[src/rtl/wisard_pkg.sv]
// WISARD sequencer shared types: FSM encoding and gap constant.
// Overlap mode is selected by WISARD_SEQ_OVERLAP_EN.
package wisard_pkg;

  typedef enum logic {
    IDLE   = 1'b0,
    STREAM = 1'b1
  } state_t;

  localparam int GAP_W = 8;

  // Minimum spacing between core_eop pulses for a core with n classes.
  function automatic logic [GAP_W-1:0] gap_const(
    input int n_classes
  );
    return GAP_W'(n_classes + 3);
  endfunction

endpackage

[src/rtl/wisard_seq_if.sv]
// WISARD sequencer bus: sample in, core stream, result out.
// Slave modport is the sequencer view.
interface wisard_seq_if #(
  parameter int ADDRESS_WIDTH = 4,
  parameter int INDEX_WIDTH   = 3,
  parameter int N_RAMS        = 6,
  parameter int CLASS_WIDTH   = 2
);
  logic                            s_valid;
  logic                            s_ready;
  logic [N_RAMS*ADDRESS_WIDTH-1:0] s_data;
  logic                            core_sop;
  logic                            core_sink_valid;
  logic                            core_eop;
  logic [ADDRESS_WIDTH-1:0]        core_addr;
  logic [INDEX_WIDTH-1:0]          core_index;
  logic                            core_source_valid;
  logic [CLASS_WIDTH-1:0]          core_class;
  logic                            m_valid;
  logic                            m_ready;
  logic [CLASS_WIDTH-1:0]          m_class;
  logic                            busy;
  logic                            err;

  modport slave (
    input  s_valid, s_data,
    input  core_source_valid, core_class,
    input  m_ready,
    output s_ready,
    output core_sop, core_sink_valid, core_eop,
    output core_addr, core_index,
    output m_valid, m_class, busy, err
  );

  modport master (
    output s_valid, s_data,
    output core_source_valid, core_class,
    output m_ready,
    input  s_ready,
    input  core_sop, core_sink_valid, core_eop,
    input  core_addr, core_index,
    input  m_valid, m_class, busy, err
  );
endinterface

[src/rtl/wisard_res_fifo.sv]
// Two-entry result FIFO between the classifier core and m_* stream.
// Head reads as zero while empty.
module wisard_res_fifo #(
  parameter int W = 2
) (
  input  logic         clk,
  input  logic         rst_n,
  input  logic         push,
  input  logic         pop,
  input  logic [W-1:0] din,
  output logic [W-1:0] dout,
  output logic         full,
  output logic         empty
);
  logic [W-1:0] mem [2];
  logic         wp;
  logic         rp;
  logic [1:0]   cnt;
  logic         do_push;
  logic         do_pop;

  assign full    = (cnt == 2'd2);
  assign empty   = (cnt == 2'd0);
  assign do_push = push & ~full;
  assign do_pop  = pop & ~empty;
  assign dout    = empty ? '0 : mem[rp];

  always_ff @(posedge clk or negedge rst_n) begin
    if (!rst_n) begin
      mem[0] <= '0;
      mem[1] <= '0;
      wp     <= 1'b0;
      rp     <= 1'b0;
      cnt    <= 2'd0;
    end else begin
      if (do_push) begin
        mem[wp] <= din;
        wp      <= ~wp;
      end
      if (do_pop)
        rp <= ~rp;
      cnt <= cnt + {1'b0, do_push}
                 - {1'b0, do_pop};
    end
  end

endmodule

[src/rtl/wisard_seq.sv]
// WISARD sample sequencer: streams tuple addresses to the core.
// Define WISARD_SEQ_OVERLAP_EN to let a sample stream during search.
module wisard_seq
  import wisard_pkg::*;
#(
  parameter int ADDRESS_WIDTH = 4,
  parameter int INDEX_WIDTH   = 3,
  parameter int N_RAMS        = 6,
  parameter int N_CLASSES     = 3,
  parameter int CLASS_WIDTH   = 2
) (
  input  logic        clk,
  input  logic        rst_n,
  wisard_seq_if.slave bus
);
  localparam int AW = ADDRESS_WIDTH;
  localparam int IW = INDEX_WIDTH;
  localparam int DW = N_RAMS * ADDRESS_WIDTH;
  localparam logic [IW-1:0] LAST = IW'(N_RAMS - 1);

  if (N_RAMS > 2**INDEX_WIDTH ||
      N_CLASSES > 2**CLASS_WIDTH) begin : g_bad_cfg
    $error("wisard_seq: bad parameters");
  end

  state_t           state;
  state_t           state_nx;
  logic [IW-1:0]    k;
  logic [IW-1:0]    k_nx;
  logic [DW-1:0]    sample;
  logic [1:0]       outst;
  logic             accept;
  logic             pop;
  logic             last;
  logic             gap_ok;
  logic             push;
  logic             full;
  logic             empty;
  logic             err_q;
  logic [CLASS_WIDTH-1:0] head;

`ifdef WISARD_SEQ_OVERLAP_EN
  localparam logic [1:0] LIMIT = 2'd2;
  logic [GAP_W-1:0] gap;

  always_ff @(posedge clk or negedge rst_n) begin
    if (!rst_n)
      gap <= '0;
    else if (bus.core_eop)
      gap <= gap_const(N_CLASSES);
    else if (gap != '0)
      gap <= gap - 1'b1;
  end

  assign gap_ok = (gap <= GAP_W'(N_RAMS));
`else
  localparam logic [1:0] LIMIT = 2'd1;
  assign gap_ok = 1'b1;
`endif

  assign last   = (k == LAST);
  assign accept = bus.s_valid & bus.s_ready;
  assign pop    = ~empty & bus.m_ready;

  assign bus.s_ready = rst_n & (state == IDLE)
                     & (outst < LIMIT) & gap_ok;

  always_comb begin
    state_nx = state;
    k_nx     = k;
    unique case (state)
      IDLE: begin
        if (accept) begin
          state_nx = STREAM;
          k_nx     = '0;
        end
      end
      STREAM: begin
        if (last) begin
          state_nx = IDLE;
          k_nx     = '0;
        end else begin
          k_nx = k + 1'b1;
        end
      end
      default: state_nx = IDLE;
    endcase
  end

  always_ff @(posedge clk or negedge rst_n) begin
    if (!rst_n) begin
      state  <= IDLE;
      k      <= '0;
      sample <= '0;
      outst  <= 2'd0;
      err_q  <= 1'b0;
    end else begin
      state <= state_nx;
      k     <= k_nx;
      if (accept)
        sample <= bus.s_data;
      case ({accept, pop})
        2'b10:   outst <= outst + 2'd1;
        2'b01:   outst <= outst - 2'd1;
        default: outst <= outst;
      endcase
      if (bus.core_source_valid &
          (full | (outst == 2'd0)))
        err_q <= 1'b1;
    end
  end

  // Address/index are forced to zero outside a beat.
  always_comb begin
    bus.core_sink_valid = (state == STREAM);
    bus.core_sop   = bus.core_sink_valid & (k == '0);
    bus.core_eop   = bus.core_sink_valid & last;
    bus.core_index = bus.core_sink_valid ? k : '0;
    bus.core_addr  = '0;
    if (bus.core_sink_valid) begin
      for (int i = 0; i < N_RAMS; i++) begin
        if (k == IW'(i))
          bus.core_addr = sample[i*AW +: AW];
      end
    end
  end

  assign push = bus.core_source_valid
              & ~full & (outst != 2'd0);

  wisard_res_fifo #(
    .W (CLASS_WIDTH)
  ) u_fifo (
    .clk   (clk),
    .rst_n (rst_n),
    .push  (push),
    .pop   (pop),
    .din   (bus.core_class),
    .dout  (head),
    .full  (full),
    .empty (empty)
  );

  assign bus.m_valid = ~empty;
  assign bus.m_class = head;
  assign bus.busy    = (state != IDLE) | (outst != 2'd0);
  assign bus.err     = err_q;

endmodule

[src/flat_wrapper.sv]
// flat-port wrapper written by rule: the top's interface ports become plain ports
module wisard_seq_flat import wisard_pkg::*;
#(
  parameter int ADDRESS_WIDTH = 4,
  parameter int INDEX_WIDTH   = 3,
  parameter int N_RAMS        = 6,
  parameter int N_CLASSES     = 3,
  parameter int CLASS_WIDTH   = 2
)
  (clk, rst_n, bus_s_valid, bus_s_data, bus_core_source_valid, bus_core_class, bus_m_ready, bus_s_ready, bus_core_sop, bus_core_sink_valid, bus_core_eop, bus_core_addr, bus_core_index, bus_m_valid, bus_m_class, bus_busy, bus_err);
  wisard_seq_if #(.ADDRESS_WIDTH(ADDRESS_WIDTH), .INDEX_WIDTH(INDEX_WIDTH), .N_RAMS(N_RAMS), .CLASS_WIDTH(CLASS_WIDTH)) bus_i ();
  input  logic clk;
  input  logic rst_n;
  input wire logic [$bits(bus_i.s_valid)-1:0] bus_s_valid;
  input wire logic [$bits(bus_i.s_data)-1:0] bus_s_data;
  input wire logic [$bits(bus_i.core_source_valid)-1:0] bus_core_source_valid;
  input wire logic [$bits(bus_i.core_class)-1:0] bus_core_class;
  input wire logic [$bits(bus_i.m_ready)-1:0] bus_m_ready;
  output wire logic [$bits(bus_i.s_ready)-1:0] bus_s_ready;
  output wire logic [$bits(bus_i.core_sop)-1:0] bus_core_sop;
  output wire logic [$bits(bus_i.core_sink_valid)-1:0] bus_core_sink_valid;
  output wire logic [$bits(bus_i.core_eop)-1:0] bus_core_eop;
  output wire logic [$bits(bus_i.core_addr)-1:0] bus_core_addr;
  output wire logic [$bits(bus_i.core_index)-1:0] bus_core_index;
  output wire logic [$bits(bus_i.m_valid)-1:0] bus_m_valid;
  output wire logic [$bits(bus_i.m_class)-1:0] bus_m_class;
  output wire logic [$bits(bus_i.busy)-1:0] bus_busy;
  output wire logic [$bits(bus_i.err)-1:0] bus_err;
  assign bus_i.s_valid = bus_s_valid;
  assign bus_i.s_data = bus_s_data;
  assign bus_i.core_source_valid = bus_core_source_valid;
  assign bus_i.core_class = bus_core_class;
  assign bus_i.m_ready = bus_m_ready;
  assign bus_s_ready = bus_i.s_ready;
  assign bus_core_sop = bus_i.core_sop;
  assign bus_core_sink_valid = bus_i.core_sink_valid;
  assign bus_core_eop = bus_i.core_eop;
  assign bus_core_addr = bus_i.core_addr;
  assign bus_core_index = bus_i.core_index;
  assign bus_m_valid = bus_i.m_valid;
  assign bus_m_class = bus_i.m_class;
  assign bus_busy = bus_i.busy;
  assign bus_err = bus_i.err;
  wisard_seq #(.ADDRESS_WIDTH(ADDRESS_WIDTH), .INDEX_WIDTH(INDEX_WIDTH), .N_RAMS(N_RAMS), .N_CLASSES(N_CLASSES), .CLASS_WIDTH(CLASS_WIDTH)) u_core (.clk(clk), .rst_n(rst_n), .bus(bus_i));
endmodule
[config.mk]
export PLATFORM = asap7
export DESIGN_NAME = wisard_seq_flat
export DESIGN_NICKNAME = d
export VERILOG_FILES = /design/src/rtl/wisard_pkg.sv /design/src/rtl/wisard_seq_if.sv /design/src/rtl/wisard_res_fifo.sv /design/src/rtl/wisard_seq.sv /design/src/flat_wrapper.sv
export SDC_FILE = /design/constraint.sdc
export NUM_CORES = 1
export LEC_CHECK = 0
export BUFFER_PORTS_ARGS = -buffer_cell BUFx2_ASAP7_75t_R
export CORE_MARGIN = 1.2
export CORE_UTILIZATION = 24
export CORNER = BC
export CTS_CLUSTER_SIZE = 10
export DETAILED_ROUTE_END_ITERATION = 7
export GPL_ROUTABILITY_DRIVEN = 0
export GPL_TIMING_DRIVEN = 0
export SLEW_MARGIN = 20
export SYNTH_ARGS = -nofsm -noshare
export SYNTH_HDL_FRONTEND = slang
export SYNTH_SLANG_ARGS = --single-unit
[constraint.sdc]
# times in ps, capacitances in fF
create_clock -name clk -period 235 [get_ports clk]
set_clock_uncertainty 10 [all_clocks]
set_input_delay 23.5 -clock clk [delete_from_list [all_inputs] [get_ports clk]]
set_output_delay 23.5 -clock clk [all_outputs]
set_load 0.5 [all_outputs]
[asap7_excerpts/config.mk]
# Excerpt of asap7/config.mk
# A value set with ?= is a default, which the design's own settings replace.
export DONT_USE_CELLS          = *x1p*_ASAP7* *xp*_ASAP7*
export DONT_USE_CELLS          += SDF* ICG*
export IO_PLACER_H             ?= M4
export IO_PLACER_V             ?= M5
export MIN_ROUTING_LAYER       ?= M2
export MIN_CLK_ROUTING_LAYER   ?= M4
export MAX_ROUTING_LAYER       ?= M7
[asap7_excerpts/tech.lef]
# Excerpt of asap7/lef/asap7_tech_1x_201209.lef
LAYER M1
  TYPE ROUTING ;
  DIRECTION VERTICAL ;
  PITCH 0.036 ;
  WIDTH 0.018 ;
END M1
LAYER M2
  TYPE ROUTING ;
  DIRECTION HORIZONTAL ;
  WIDTH 0.018 ;
  PITCH 0.045 0.036 ;
END M2
LAYER M3
  TYPE ROUTING ;
  DIRECTION VERTICAL ;
  PITCH 0.036 ;
  WIDTH 0.018 ;
END M3
LAYER M4
  TYPE ROUTING ;
  DIRECTION HORIZONTAL ;
  PITCH 0.048 ;
  WIDTH 0.024 ;
END M4
LAYER M5
  TYPE ROUTING ;
  DIRECTION VERTICAL ;
  PITCH 0.048 ;
  WIDTH 0.024 ;
END M5
LAYER M6
  TYPE ROUTING ;
  DIRECTION HORIZONTAL ;
  PITCH 0.064 ;
  WIDTH 0.032 ;
END M6
LAYER M7
  TYPE ROUTING ;
  DIRECTION VERTICAL ;
  PITCH 0.064 ;
  WIDTH 0.032 ;
  TYPE ROUTING ;
  DIRECTION VERTICAL ;
END M7
# Excerpt of asap7/lef/asap7sc7p5t_28_R_1x_220121a.lef
SITE asap7sc7p5t
  CLASS CORE ;
  SIZE 0.054 BY 0.270 ;
END asap7sc7p5t
[asap7_excerpts/setRC.tcl]
# Excerpt of asap7/setRC.tcl
# Resistance in kohm and capacitance in fF, per um of wire. Final timing uses extracted values instead.
set_layer_rc -layer M2 -resistance 4.62311E-02 -capacitance 1.84542E-01
set_layer_rc -layer M3 -resistance 3.63251E-02 -capacitance 1.53955E-01
set_layer_rc -layer M4 -resistance 2.03083E-02 -capacitance 1.89434E-01
set_layer_rc -layer M5 -resistance 1.93005E-02 -capacitance 1.71593E-01
set_layer_rc -layer M6 -resistance 1.18619E-02 -capacitance 1.76146E-01
set_layer_rc -layer M7 -resistance 1.25311E-02 -capacitance 1.47030E-01
set_wire_rc -signal -resistance 3.23151E-02 -capacitance 1.73323E-01
set_wire_rc -clock -resistance 5.13971E-02 -capacitance 1.44549E-01
[asap7_excerpts/cells.lib]
/* Parts of the Liberty data used for synthesis and timing (excerpt, values as in the source).
   Cells: for some kinds of gate, the type with the most total area after synthesis of run 1. It
   also covers part of the worst setup path after layout of run 1. Some of that path's arcs have
   their delay table, with only the index points near the path's slews and loads. Of an arc's
   conditions, only those that set its delay on the path are kept. Further tables are examples, with
   their first few index points only. Units and nominal conditions, the same in each file, are given
   once. Everything else is left out. */
/* asap7/lib/NLDM/asap7sc7p5t_AO_RVT_FF_nldm_211120.lib.gz */
library (asap7sc7p5t_AO_RVT_FF_nldm_211120) {
  delay_model : table_lookup;
  capacitive_load_unit (1,ff);
  leakage_power_unit : "1pW";
  time_unit : "1ps";
  voltage_unit : "1V";
  input_threshold_pct_fall : 50;
  input_threshold_pct_rise : 50;
  nom_temperature : 0;
  nom_voltage : 0.77;
  output_threshold_pct_fall : 50;
  output_threshold_pct_rise : 50;
  slew_lower_threshold_pct_fall : 10;
  slew_lower_threshold_pct_rise : 10;
  slew_upper_threshold_pct_fall : 90;
  slew_upper_threshold_pct_rise : 90;
  operating_conditions (PVT_0P77V_0C) {
    process : 1;
    temperature : 0;
    voltage : 0.77;
  }
  lu_table_template (delay_template_7x7_x1) {
    variable_1 : input_net_transition;
    variable_2 : total_output_net_capacitance;
  }
  power_lut_template (power_template_7x7_x1) {
    variable_1 : input_transition_time;
    variable_2 : total_output_net_capacitance;
  }
  cell (AO21x1_ASAP7_75t_R) {
    area : 0.08748;
    leakage_power () {
      value : 82.0151;
    }
    pin (Y) {
      direction : output;
      function : "(A1 * A2) + (B)";
      internal_power () {
        related_pin : "B";
        when : "(!A1 * !A2)";
        rise_power (power_template_7x7_x1) {
          index_1 ("5, 10");
          index_2 ("0.72, 1.44");
          values ( \
            "0.124563, 0.130423", \
            "0.118582, 0.123404" \
          );
        }
      }
    }
    pin (A1) {
      direction : input;
      capacitance : 0.620008;
      rise_capacitance : 0.620008;
      fall_capacitance : 0.611597;
    }
    pin (A2) {
      direction : input;
      capacitance : 0.634173;
      rise_capacitance : 0.634173;
      fall_capacitance : 0.634001;
    }
    pin (B) {
      direction : input;
      capacitance : 0.634463;
      rise_capacitance : 0.626818;
      fall_capacitance : 0.634463;
    }
  }
  cell (AO32x1_ASAP7_75t_R) {
    area : 0.11664;
    pin (Y) {
      direction : output;
      function : "(A1 * A2 * A3) + (B1 * B2)";
      timing () {
        related_pin : "A2";
        timing_sense : positive_unate;
        timing_type : combinational;
        when : "(A1 * A3 * B1 * !B2)";
        cell_fall (delay_template_7x7_x1) {
          index_1 ("5, 10, 20, 40");
          index_2 ("0.72, 1.44, 2.88");
          values ( \
            "20.2424, 22.6815, 26.7646", \
            "21.3967, 23.839, 27.9285", \
            "23.6934, 26.1286, 30.1894", \
            "27.67, 30.1385, 34.2871" \
          );
        }
      }
    }
    pin (A1) {
      direction : input;
      capacitance : 0.555933;
      rise_capacitance : 0.551033;
      fall_capacitance : 0.555933;
    }
    pin (A2) {
      direction : input;
      capacitance : 0.469737;
      rise_capacitance : 0.469737;
      fall_capacitance : 0.466388;
    }
    pin (A3) {
      direction : input;
      capacitance : 0.517448;
      rise_capacitance : 0.517448;
      fall_capacitance : 0.513832;
    }
    pin (B1) {
      direction : input;
      capacitance : 0.485909;
      rise_capacitance : 0.485159;
      fall_capacitance : 0.485909;
    }
    pin (B2) {
      direction : input;
      capacitance : 0.443089;
      rise_capacitance : 0.443089;
      fall_capacitance : 0.437955;
    }
  }
}
/* asap7/lib/NLDM/asap7sc7p5t_INVBUF_RVT_FF_nldm_220122.lib.gz */
library (asap7sc7p5t_INVBUF_RVT_FF_nldm_211120) {
  lu_table_template (delay_template_7x7_x1) {
    variable_1 : input_net_transition;
    variable_2 : total_output_net_capacitance;
  }
  cell (BUFx6f_ASAP7_75t_R) {
    area : 0.1458;
    pin (Y) {
      direction : output;
      function : "A";
      timing () {
        related_pin : "A";
        timing_sense : positive_unate;
        timing_type : combinational;
        cell_rise (delay_template_7x7_x1) {
          index_1 ("5, 10, 20");
          index_2 ("5.76, 11.52, 23.04");
          values ( \
            "12.8783, 15.8158, 21.211", \
            "14.4453, 17.3573, 22.7503", \
            "17.0001, 19.9247, 25.3504" \
          );
        }
      }
    }
    pin (A) {
      direction : input;
      capacitance : 1.33316;
      rise_capacitance : 1.33316;
      fall_capacitance : 1.32962;
    }
  }
}
/* asap7/lib/NLDM/asap7sc7p5t_SIMPLE_RVT_FF_nldm_211120.lib.gz */
library (asap7sc7p5t_SIMPLE_RVT_FF_nldm_250407) {
  lu_table_template (delay_template_7x7) {
    variable_1 : input_net_transition;
    variable_2 : total_output_net_capacitance;
  }
  cell (AND2x2_ASAP7_75t_R) {
    area : 0.08748;
    cell_leakage_power : 91.3895;
    leakage_power () {
      value : 91.3895;
    }
    pin (Y) {
      direction : output;
      function : "(A * B)";
    }
    pin (A) {
      direction : input;
      capacitance : 0.565527;
      rise_capacitance : 0.565527;
      fall_capacitance : 0.554236;
    }
    pin (B) {
      direction : input;
      capacitance : 0.577011;
      rise_capacitance : 0.576139;
      fall_capacitance : 0.577011;
    }
  }
  cell (NOR2x1_ASAP7_75t_R) {
    area : 0.08748;
    pin (Y) {
      direction : output;
      function : "(!A * !B)";
      timing () {
        related_pin : "A";
        timing_sense : negative_unate;
        timing_type : combinational;
        cell_fall (delay_template_7x7) {
          index_1 ("5, 10");
          index_2 ("0.72, 1.44, 2.88");
          values ( \
            "6.96654, 8.75091, 12.1944", \
            "8.47459, 10.2766, 13.7406" \
          );
        }
      }
    }
    pin (A) {
      direction : input;
      capacitance : 1.08944;
      rise_capacitance : 1.05275;
      fall_capacitance : 1.08944;
    }
    pin (B) {
      direction : input;
      capacitance : 1.10419;
      rise_capacitance : 1.10419;
      fall_capacitance : 1.10223;
    }
  }
  cell (OR3x1_ASAP7_75t_R) {
    area : 0.08748;
    pin (Y) {
      direction : output;
      function : "(A) + (B) + (C)";
      timing () {
        related_pin : "A";
        timing_sense : positive_unate;
        timing_type : combinational;
        cell_fall (delay_template_7x7) {
          index_1 ("5, 10, 20");
          index_2 ("0.72, 1.44, 2.88");
          values ( \
            "17.9991, 20.5635, 24.8166", \
            "19.2306, 21.7854, 26.045", \
            "22.079, 24.6317, 28.8915" \
          );
        }
      }
    }
    pin (A) {
      direction : input;
      capacitance : 0.653695;
      rise_capacitance : 0.653695;
      fall_capacitance : 0.652467;
    }
    pin (B) {
      direction : input;
      capacitance : 0.613187;
      rise_capacitance : 0.60146;
      fall_capacitance : 0.613187;
    }
    pin (C) {
      direction : input;
      capacitance : 0.646268;
      rise_capacitance : 0.633163;
      fall_capacitance : 0.646268;
    }
  }
}
/* asap7/lib/NLDM/asap7sc7p5t_SEQ_RVT_FF_nldm_220123.lib */
library (asap7sc7p5t_SEQ_RVT_FF_nldm_220123) {
  lu_table_template (delay_template_7x7) {
    variable_1 : input_net_transition;
    variable_2 : total_output_net_capacitance;
  }
  power_lut_template (passive_power_template_7x1) {
    variable_1 : input_transition_time;
  }
  cell (DFFASRHQNx1_ASAP7_75t_R) {
    area : 0.37908;
    leakage_power () {
      value : 190.671;
    }
    pin (QN) {
      direction : output;
      function : "IQN";
      timing () {
        related_pin : "CLK";
        timing_sense : non_unate;
        timing_type : rising_edge;
        cell_rise (delay_template_7x7) {
          index_1 ("10, 20");
          index_2 ("0.72, 1.44");
          values ( \
            "38.459, 42.001", \
            "41.1668, 44.7092" \
          );
        }
      }
    }
    pin (CLK) {
      direction : input;
      capacitance : 0.503152;
      rise_capacitance : 0.503152;
      fall_capacitance : 0.502958;
      internal_power () {
        when : "(!D * !RESETN * !SETN * !QN)";
        rise_power (passive_power_template_7x1) {
          index_1 ("5, 10, 20");
          values ( \
            "0.3345, 0.32966, 0.324972" \
          );
        }
      }
    }
    pin (D) {
      direction : input;
      capacitance : 0.623429;
      rise_capacitance : 0.623429;
      fall_capacitance : 0.620511;
    }
    pin (RESETN) {
      direction : input;
      capacitance : 0.802909;
      rise_capacitance : 0.802909;
      fall_capacitance : 0.800303;
    }
    pin (SETN) {
      direction : input;
      capacitance : 1.16446;
      rise_capacitance : 1.16211;
      fall_capacitance : 1.16446;
    }
    ff (IQN,IQNN) {
      clear : "!SETN";
      clocked_on : "CLK";
      next_state : "!D";
      preset : "!RESETN";
    }
  }
}
==> Use of the excerpt's cells after synthesis of run 1 <==
{ "synth_cell_usage": {"columns": ["cell_type", "count", "area_um2"], "rows": [
  ["DFFASRHQNx1", 39, 14.784],
  ["AO21x1", 26, 2.274],
  ["AND2x2", 17, 1.487],
  ["NOR2x1", 17, 1.487],
  ["BUFx6f", 5, 0.729],
  ["AO32x1", 3, 0.350],
  ["OR3x1", 4, 0.350],
  ["other types (20)", 98, 9.142],
  ["all cells", 209, 30.603]
]} }

==> Worst setup path after layout of run 1, arc by arc <==
With extracted wires. A load is pins plus wire; the timer also models wire resistance, so a delay can differ from the table's value at that load.
{ "layout_launch": {"path_type": "reg-to-output", "launch_clock_arrival_ps": 42.6} }
{ "layout_path_arcs": {"columns": ["cell_type", "arc", "edge_in_out", "wire_delay_in_ps", "input_slew_ps", "load_fF", "cell_delay_ps"], "rows": [
  ["DFFASRHQNx1", "CLK -> QN", "rise -> rise", 0.0, 19.1, 1.36, 44.0],
  ["BUFx6f", "A -> Y", "rise -> rise", 0.1, 17.6, 8.67, 17.5],
  ["BUFx3", "A -> Y", "rise -> rise", 0.8, 13.1, 1.09, 13.6],
  ["NOR2x1", "A -> Y", "rise -> fall", 0.1, 5.7, 0.92, 7.6],
  ["AO32x1", "A2 -> Y", "fall -> fall", 0.1, 11.0, 0.96, 22.4],
  ["OR3x1", "A -> Y", "fall -> fall", 0.1, 9.8, 0.58, 18.7],
  ["AO32x1", "A2 -> Y", "fall -> fall", 0.0, 7.7, 1.04, 21.9],
  ["BUFx3", "A -> Y", "fall -> fall", 0.1, 10.2, 0.73, 13.0]
]} }
{ "layout_path_end": {"t_arrival_ps": 202.8, "t_required_ps": 201.5, "setup_slack_ps": -1.3} }

==> results of run 1 <==
## metal layers
layer | share of wire, % | routed length (µm) | vias up
M1 | - | - | 955
M2 | 40 | 271 | 1358
M3 | 50 | 339 | 88
M4 | 4.8 | 32 | 39
M5 | 4.3 | 29 | 0
M6 | 0 | 0 | 0
M7 | 0 | 0 | -
## cell families (layout without fill, tap and decap cells)
| kind of cell | count (synthesis) | in the layout | share of synthesized area, % |
|---|---|---|---|
| AND/OR/NAND/NOR | 65 | 65 | 19.8 |
| AO/OA/AOI/OAI | 62 | 62 | 21.1 |
| other | 1 | 39 | 0.143 |
| buffers and inverters | 36 | 148 | 7.53 |
| flip-flops | 39 | 39 | 48.3 |
| XOR/XNOR | 6 | 6 | 3.14 |
## sequential cells by signal, summed over array words and instances, names as in the netlist
register,flops
u_core.outst,2
u_core.u_fifo.wp,1
u_core.u_fifo.cnt,2
u_core.sample,24
u_core.u_fifo.rp,1
u_core.u_fifo.mem,4
u_core.bus.core_sink_valid,1
u_core.k,3
u_core.bus.err,1
## cell type report
| cell class | count | area [µm²] | share of cell area [%] |
|---|---|---|---|
| repair buffers | 104 | 7.80 | 17.9 |
| well taps | 82 | 2.39 | 5.48 |
| clock buffers | 6 | 0.744 | 1.70 |
| inverters | 25 | 1.11 | 2.54 |
| plain buffers | 11 | 1.46 | 3.34 |
| flip-flops and latches | 39 | 14.8 | 33.9 |
| tie cells | 39 | 1.71 | 3.91 |
| clock inverters | 2 | 0.175 | 0.401 |
| multi-input cells | 133 | 13.5 | 30.9 |
## worst paths after layout
check / from / endpoint / slack (ps) / cells past startpoint
max in group asynchronous: rst_n / u_core.sample[9] / 181 / 2
min reg2reg: u_core.bus.err / u_core.bus.err / 36 / 2
max reg2reg: u_core.outst[1] / u_core.sample[20] / 47 / 5
min: rst_n / u_core.u_fifo.mem[0] / 1 / 2
min in group clk: bus_s_data[12] / u_core.sample[12] / 4 / 4
max: u_core.k[0] / bus_core_addr[2] / -1 / 7
## power by group through the flow
stage | logic, mW | registers [mW] | clock network (mW)
final | 0.816 | 0.513 | 0.177
after global routing | 0.850 | 0.520 | 0.189
after CTS | 0.786 | 0.517 | 0.181
after detailed placement | 0.718 | 0.528 | 0
after global placement | 0.714 | 0.526 | 0
after floorplan | 0.589 | 0.516 | 0
## worst max-delay path, cell delays in order (launching register included)
cell,delay [ps]
DFFASRHQNx1,44
BUFx6f,17
BUFx3,14
NOR2x1,8
AO32x1,22
OR3x1,19
AO32x1,22
BUFx3,13
## what timing repair did
item,in CTS,in global routing
hold buffers,47,1
pin swaps,1,2
gates cloned,0,1
setup buffers,5,4
endpoints found under the hold margin,66,2
gates resized for setup,5,4
endpoints found under the setup margin,3,4
## synthesized netlist by cell type
cell type    instances  area (µm²)
NAND2x2              1       0.146
OR3x1                4       0.350
TIEHIx1              1      0.0437
BUFx2                3       0.219
AOI21x1              6       0.700
OAI21x1              4       0.467
OR2x2                1      0.0875
AND5x2               1       0.292
XNOR2x2              6       0.962
NAND2x1             13        1.14
AO221x1              3       0.437
BUFx6f               5       0.729
OA21x2               5       0.510
AND2x2              17        1.49
AND4x1               5       0.510
AND4x2               1       0.117
AO21x2               7       0.714
INVx1               25        1.09
AND3x1               4       0.350
OA211x2              7       0.816
AOI211x1             1       0.175
AO32x1               3       0.350
NOR2x1              17        1.49
OR4x1                1       0.102
BUFx3                3       0.262
AO21x1              26        2.27
DFFASRHQNx1         39        14.8
==> impl_metrics.py, run 1 <==
metrics = {
    "clock_network": {
        "clockRootBuffer": "BUFx4",
        "cts_tree": "built",
        "clockBufferDepth": 2,
        "htreeDepth": 2,
        "cts.sink_count": 39,
        "clkLatencyLatePin_ps": 42,
        "clk_pin_slew_ps": 19,
        "numCtsBuffers": 5,
    },
    "global_route": {
        "grt_util_m4_pct": 1.39,
        "grt_max_degree": 42,
        "overflow": 0,
        "grt_pass1_wl_um": 1080,
        "gr-max-usage-layer": "M2",
        "grt_pass1_vias": 2279,
        "grt_usage_pct": 4.40,
        "use_m3_pct": 9.01,
        "m2_usage_pct": 9.42,
    },
    "hold_path": {
        "hold_path_class": "input pin to asynchronous set/reset pin",
    },
    "finish": {
        "fin_nets": 389,
        "drive_gt1_share_pct": 47.4,
        "layout_commonest_cell": "BUFx2",
        "final_cells": 441,
        "final_cell_mix": "BUFx2 (95), DFFASRHQNx1 (39), TIEHIx1 (39)",
        "syn_to_final_growth_pct": 42.6,
        "fin_util_pct": 35.1,
        "n_fill_cell": 623,
        "diodes": 0,
        "design_area_um2": 43.6,
    },
    "power": {
        "p_leak_nw": 21.8,
        "p_sw_share_pct": 35.0,
        "p_seq_share_pct": 34.1,
        "intPower_mw": 0.978,
        "p_per_area_mw_per_mm2": 34500,
        "clock_power_share_pct": 11.7,
        "vdd_ir_drop_max_v": 0.00850,
        "combPwrFrac_pct": 54.2,
        "p_total_mw": 1.50,
        "p_sw_mw": 0.527,
    },
    "floorplanning": {
        "initial_core_util_pct": 24.6,
        "core_um2": 124,
        "placementRows": 41,
        "pin_count": 47,
        "dieArea_um2": 187,
        "die_height_um": 13.7,
        "dieWidth_um": 13.7,
    },
    "drt": {
        "num_vias": 2440,
        "postRouteAntennaNets": 0,
        "drt_iter0_markers": 23,
        "drc": 0,
        "routed_wl_um": 673,
        "wire_per_inst_um": 1.53,
        "viasPerCell": 5.53,
        "firstDrtPassIters": 3,
    },
    "timing": {
        "setup_slack_ps": -1.31,
        "slew_viol_final": 0,
        "period_minus_slack_ps": 236,
        "rsz0062_at_grt": "yes",
        "hold_violations": 0,
        "fmax_ghz": 4.23,
        "slew_headroom_pct": 54.3,
        "fin_crit_sh_pct": 101,
        "hold_slack_ps": 1.07,
        "finalSetupTns_ps": -2.46,
        "setup_viol": 2,
        "tightest_slew_ps": 146,
    },
    "place": {
        "place_area_um2": 38.0,
        "dp.cells": 375,
        "io_buffer_count": 46,
        "dp_slack_ps": 17.4,
        "dp_hpwl_um": 499,
    },
    "setup_path": {
        "worstPathRequired_ps": 202,
        "cp-start-kind": "flop",
        "crit_type": "flop to output pin",
        "arrival_ps": 203,
        "cp_max_fo": 8,
        "end_kind": "output pin",
    },
    "yosys": {
        "synth_warnings": 1,
        "synth-seq-cells": 39,
        "netlist_area_um2": 30.6,
        "synthCells": 209,
        "synth_area_per_cell_um2": 0.146,
        "synthDistinctLibCells": 27,
        "synth-seq-area-share_pct": 48.3,
    },
    "run_status": {
        "status": "finished, violations left",
        "failed_checks": "negative setup slack",
    },
    "job": {
        "cap_violations": 0,
    },
}
No activity file was read; power rests on OpenSTA's default activity.
==> run 2, diff against run 1 <==
--- a/config.mk
+++ b/config.mk
@@ -7,7 +7,7 @@
 export LEC_CHECK = 0
 export BUFFER_PORTS_ARGS = -buffer_cell BUFx2_ASAP7_75t_R
 export CORE_MARGIN = 1.2
-export CORE_UTILIZATION = 24
+export CORE_UTILIZATION = 35
 export CORNER = BC
 export CTS_CLUSTER_SIZE = 10
 export DETAILED_ROUTE_END_ITERATION = 7
@@ -17,3 +17,4 @@
 export SYNTH_ARGS = -nofsm -noshare
 export SYNTH_HDL_FRONTEND = slang
 export SYNTH_SLANG_ARGS = --single-unit
+export TNS_END_PERCENT = 1
==> constraint.sdc (replaced) <==
# times in ps, capacitances in fF
create_clock -name clk -period 210 [get_ports clk]
set_clock_uncertainty 10 [all_clocks]
set_input_delay 21 -clock clk [delete_from_list [all_inputs] [get_ports clk]]
set_output_delay 21 -clock clk [all_outputs]
set_load 0.5 [all_outputs]
==> run 2 against run 1 <==
The flow still finishes with violations (negative setup slack). Via count is 2.4% lower. Final cell count shrank 3.9%. First-iteration DRC count increased by 100%. Global-route usage grew 1.5 points.
==> impl_metrics.py, run 2 (synthesis gave the netlist of run 1 again) <==
metrics = {
    "setup_path": {
        "r2r-end": "u_core.sample[18]",
        "reg2reg_slack_ps": 20,
        "critPathMaxStageDelay_ps": 46,
        "slowest_stage": "DFFASRHQNx1",
        "r2r_cells": 6,
        "crit_type": "flop to output pin",
        "cp-start-kind": "flop",
        "end_kind": "output pin",
        "worstPathRequired_ps": 179,
        "crit_family": "compound AO/OA/AOI/OAI gates",
        "arrival_ps": 204,
        "crit-reg2reg-launch": "u_core.bus.core_sink_valid",
        "crit_chain": "BUFx6f > BUFx6f > OA211x2 > OA211x2 > AO221x1 > BUFx2",
        "cp_max_fo": 10,
        "critPathBufInv": 3,
    },
    "place": {
        "dp_hpwl_um": 467,
        "dp_slack_ps": -2.03,
        "place_area_um2": 37.6,
        "io_buffer_count": 46,
        "dp.cells": 361,
    },
    "timing": {
        "setup_slack_ps": -24.8,
        "hold_violations": 0,
        "slew_viol_final": 0,
        "finalSetupTns_ps": -88.7,
        "tightest_slew_ps": 132,
        "setup_viol": 4,
        "fin_crit_sh_pct": 112,
        "hold_slack_ps": 0.766,
        "fmax_ghz": 4.26,
        "period_minus_slack_ps": 235,
        "slew_headroom_pct": 58.8,
        "rsz0062_at_grt": "yes",
    },
    "power": {
        "p_seq_share_pct": 36.2,
        "p_sw_mw": 0.581,
        "p_total_mw": 1.59,
        "vdd_ir_drop_max_v": 0.00594,
        "clock_power_share_pct": 9.0,
        "p_per_area_mw_per_mm2": 37600,
        "intPower_mw": 1.01,
        "p_leak_nw": 20.8,
        "p_sw_share_pct": 36.5,
        "combPwrFrac_pct": 54.9,
    },
    "run_status": {
        "status": "finished, violations left",
        "failed_checks": "negative setup slack",
    },
    "finish": {
        "n_fill_cell": 495,
        "design_area_um2": 42.4,
        "top_register": "u_core.sample",
        "fin_util_pct": 49.7,
        "seq_area_um2": 14.8,
        "syn_to_final_growth_pct": 38.5,
        "final_cells": 424,
        "largest_reg_flops": 24,
        "layout_commonest_cell": "BUFx2",
        "final_cell_mix": "BUFx2 (103), DFFASRHQNx1 (39), TIEHIx1 (39)",
        "multi_input_area_um2": 13.5,
        "reg_top3": "u_core.sample: 24 flops, u_core.u_fifo.mem: 4 flops, u_core.k: 3 flops",
        "diodes": 0,
        "fin_nets": 386,
        "drive_gt1_share_pct": 47.2,
    },
    "clock_network": {
        "clockBufferDepth": 2,
        "cts_tree": "built",
        "htreeDepth": 2,
        "clkLatencyLatePin_ps": 41,
        "numCtsBuffers": 5,
        "clockRootBuffer": "BUFx2",
        "clk_pin_slew_ps": 30,
        "cts.sink_count": 39,
    },
    "drt": {
        "wire_per_inst_um": 1.50,
        "wirelength_m2_um": 252,
        "drc": 0,
        "postRouteAntennaNets": 0,
        "firstDrtPassIters": 2,
        "viasPerCell": 5.62,
        "drt_iter0_markers": 47,
        "routed_wl_um": 635,
        "wl_m3_um": 303,
        "num_vias": 2382,
        "wl_m4_um": 39,
    },
    "global_route": {
        "grt_util_m4_pct": 1.66,
        "grt_max_degree": 42,
        "grt_pass1_wl_um": 1060,
        "grt_usage_pct": 5.92,
        "grt_pass1_vias": 2328,
        "gr-max-usage-layer": "M2",
        "use_m3_pct": 11.6,
        "m2_usage_pct": 13.4,
        "overflow": 0,
    },
    "floorplanning": {
        "core_um2": 85.3,
        "dieArea_um2": 138,
        "dieWidth_um": 11.8,
        "placementRows": 34,
        "initial_core_util_pct": 35.9,
        "die_height_um": 11.8,
        "pin_count": 47,
    },
    "hold_path": {
        "hold_path_class": "input pin to asynchronous set/reset pin",
    },
    "job": {
        "cap_violations": 0,
    },
}
run 2: power groups by stage:
stage	registers, mW	logic, mW	clock network [mW]
2_1_floorplan	0.578	0.659	0
3_3_place_gp	0.588	0.798	0
3_5_place_dp	0.591	0.801	0
4_1_cts	0.578	0.876	0.145
5_1_grt	0.586	0.921	0.152
6_report	0.577	0.875	0.143
run 2: timing repair:
item	4_1_cts	5_1_grt
endpoints found under the setup margin	5	6
gates resized for setup	4	2
hold buffers	50	0
setup buffers	5	0
endpoints found under the hold margin	69	0
pin swaps	0	1
run 2: worst max path at each step:
stage	startpoint	end	slack [ps]	cells after the start
global route	u_core.k[0]	bus_core_addr[0]	-31	6
finish	u_core.k[0]	bus_core_addr[0]	-25	6
detailed placement	rst_n	u_core.sample[23]	-2	5
CTS	u_core.k[0]	bus_core_addr[2]	-26	7
floorplan	u_core.k[2]	bus_core_addr[3]	32	4
global placement	rst_n	u_core.sample[22]	-3	5
run 2: layer usage:
metal	vias up	part of all wire (%)
M7	-	0
M6	0	0
M5	0	6.1
M4	38	6.1
M3	117	48
M2	1278	40
M1	949	-
run 2: cell type report:
type                       count  area share (%)
sequential                    39            34.9
multi-input combinational    133            31.8
timing repair buffer         101            17.5
tap                           68            4.68
tie                           39            4.02
buffer                        11            3.03
inverter                      25            2.65
clock buffer                   5           0.860
clock inverter                 3           0.550
run 2: worst reg2reg max path, delay by kind of cell (launching register included):
family	cells	stage delay [ps]
DFF	1	46
buffers and inverters	3	56
and+or+nand+nor	2	56
AOI/OAI and AO/OA	1	11
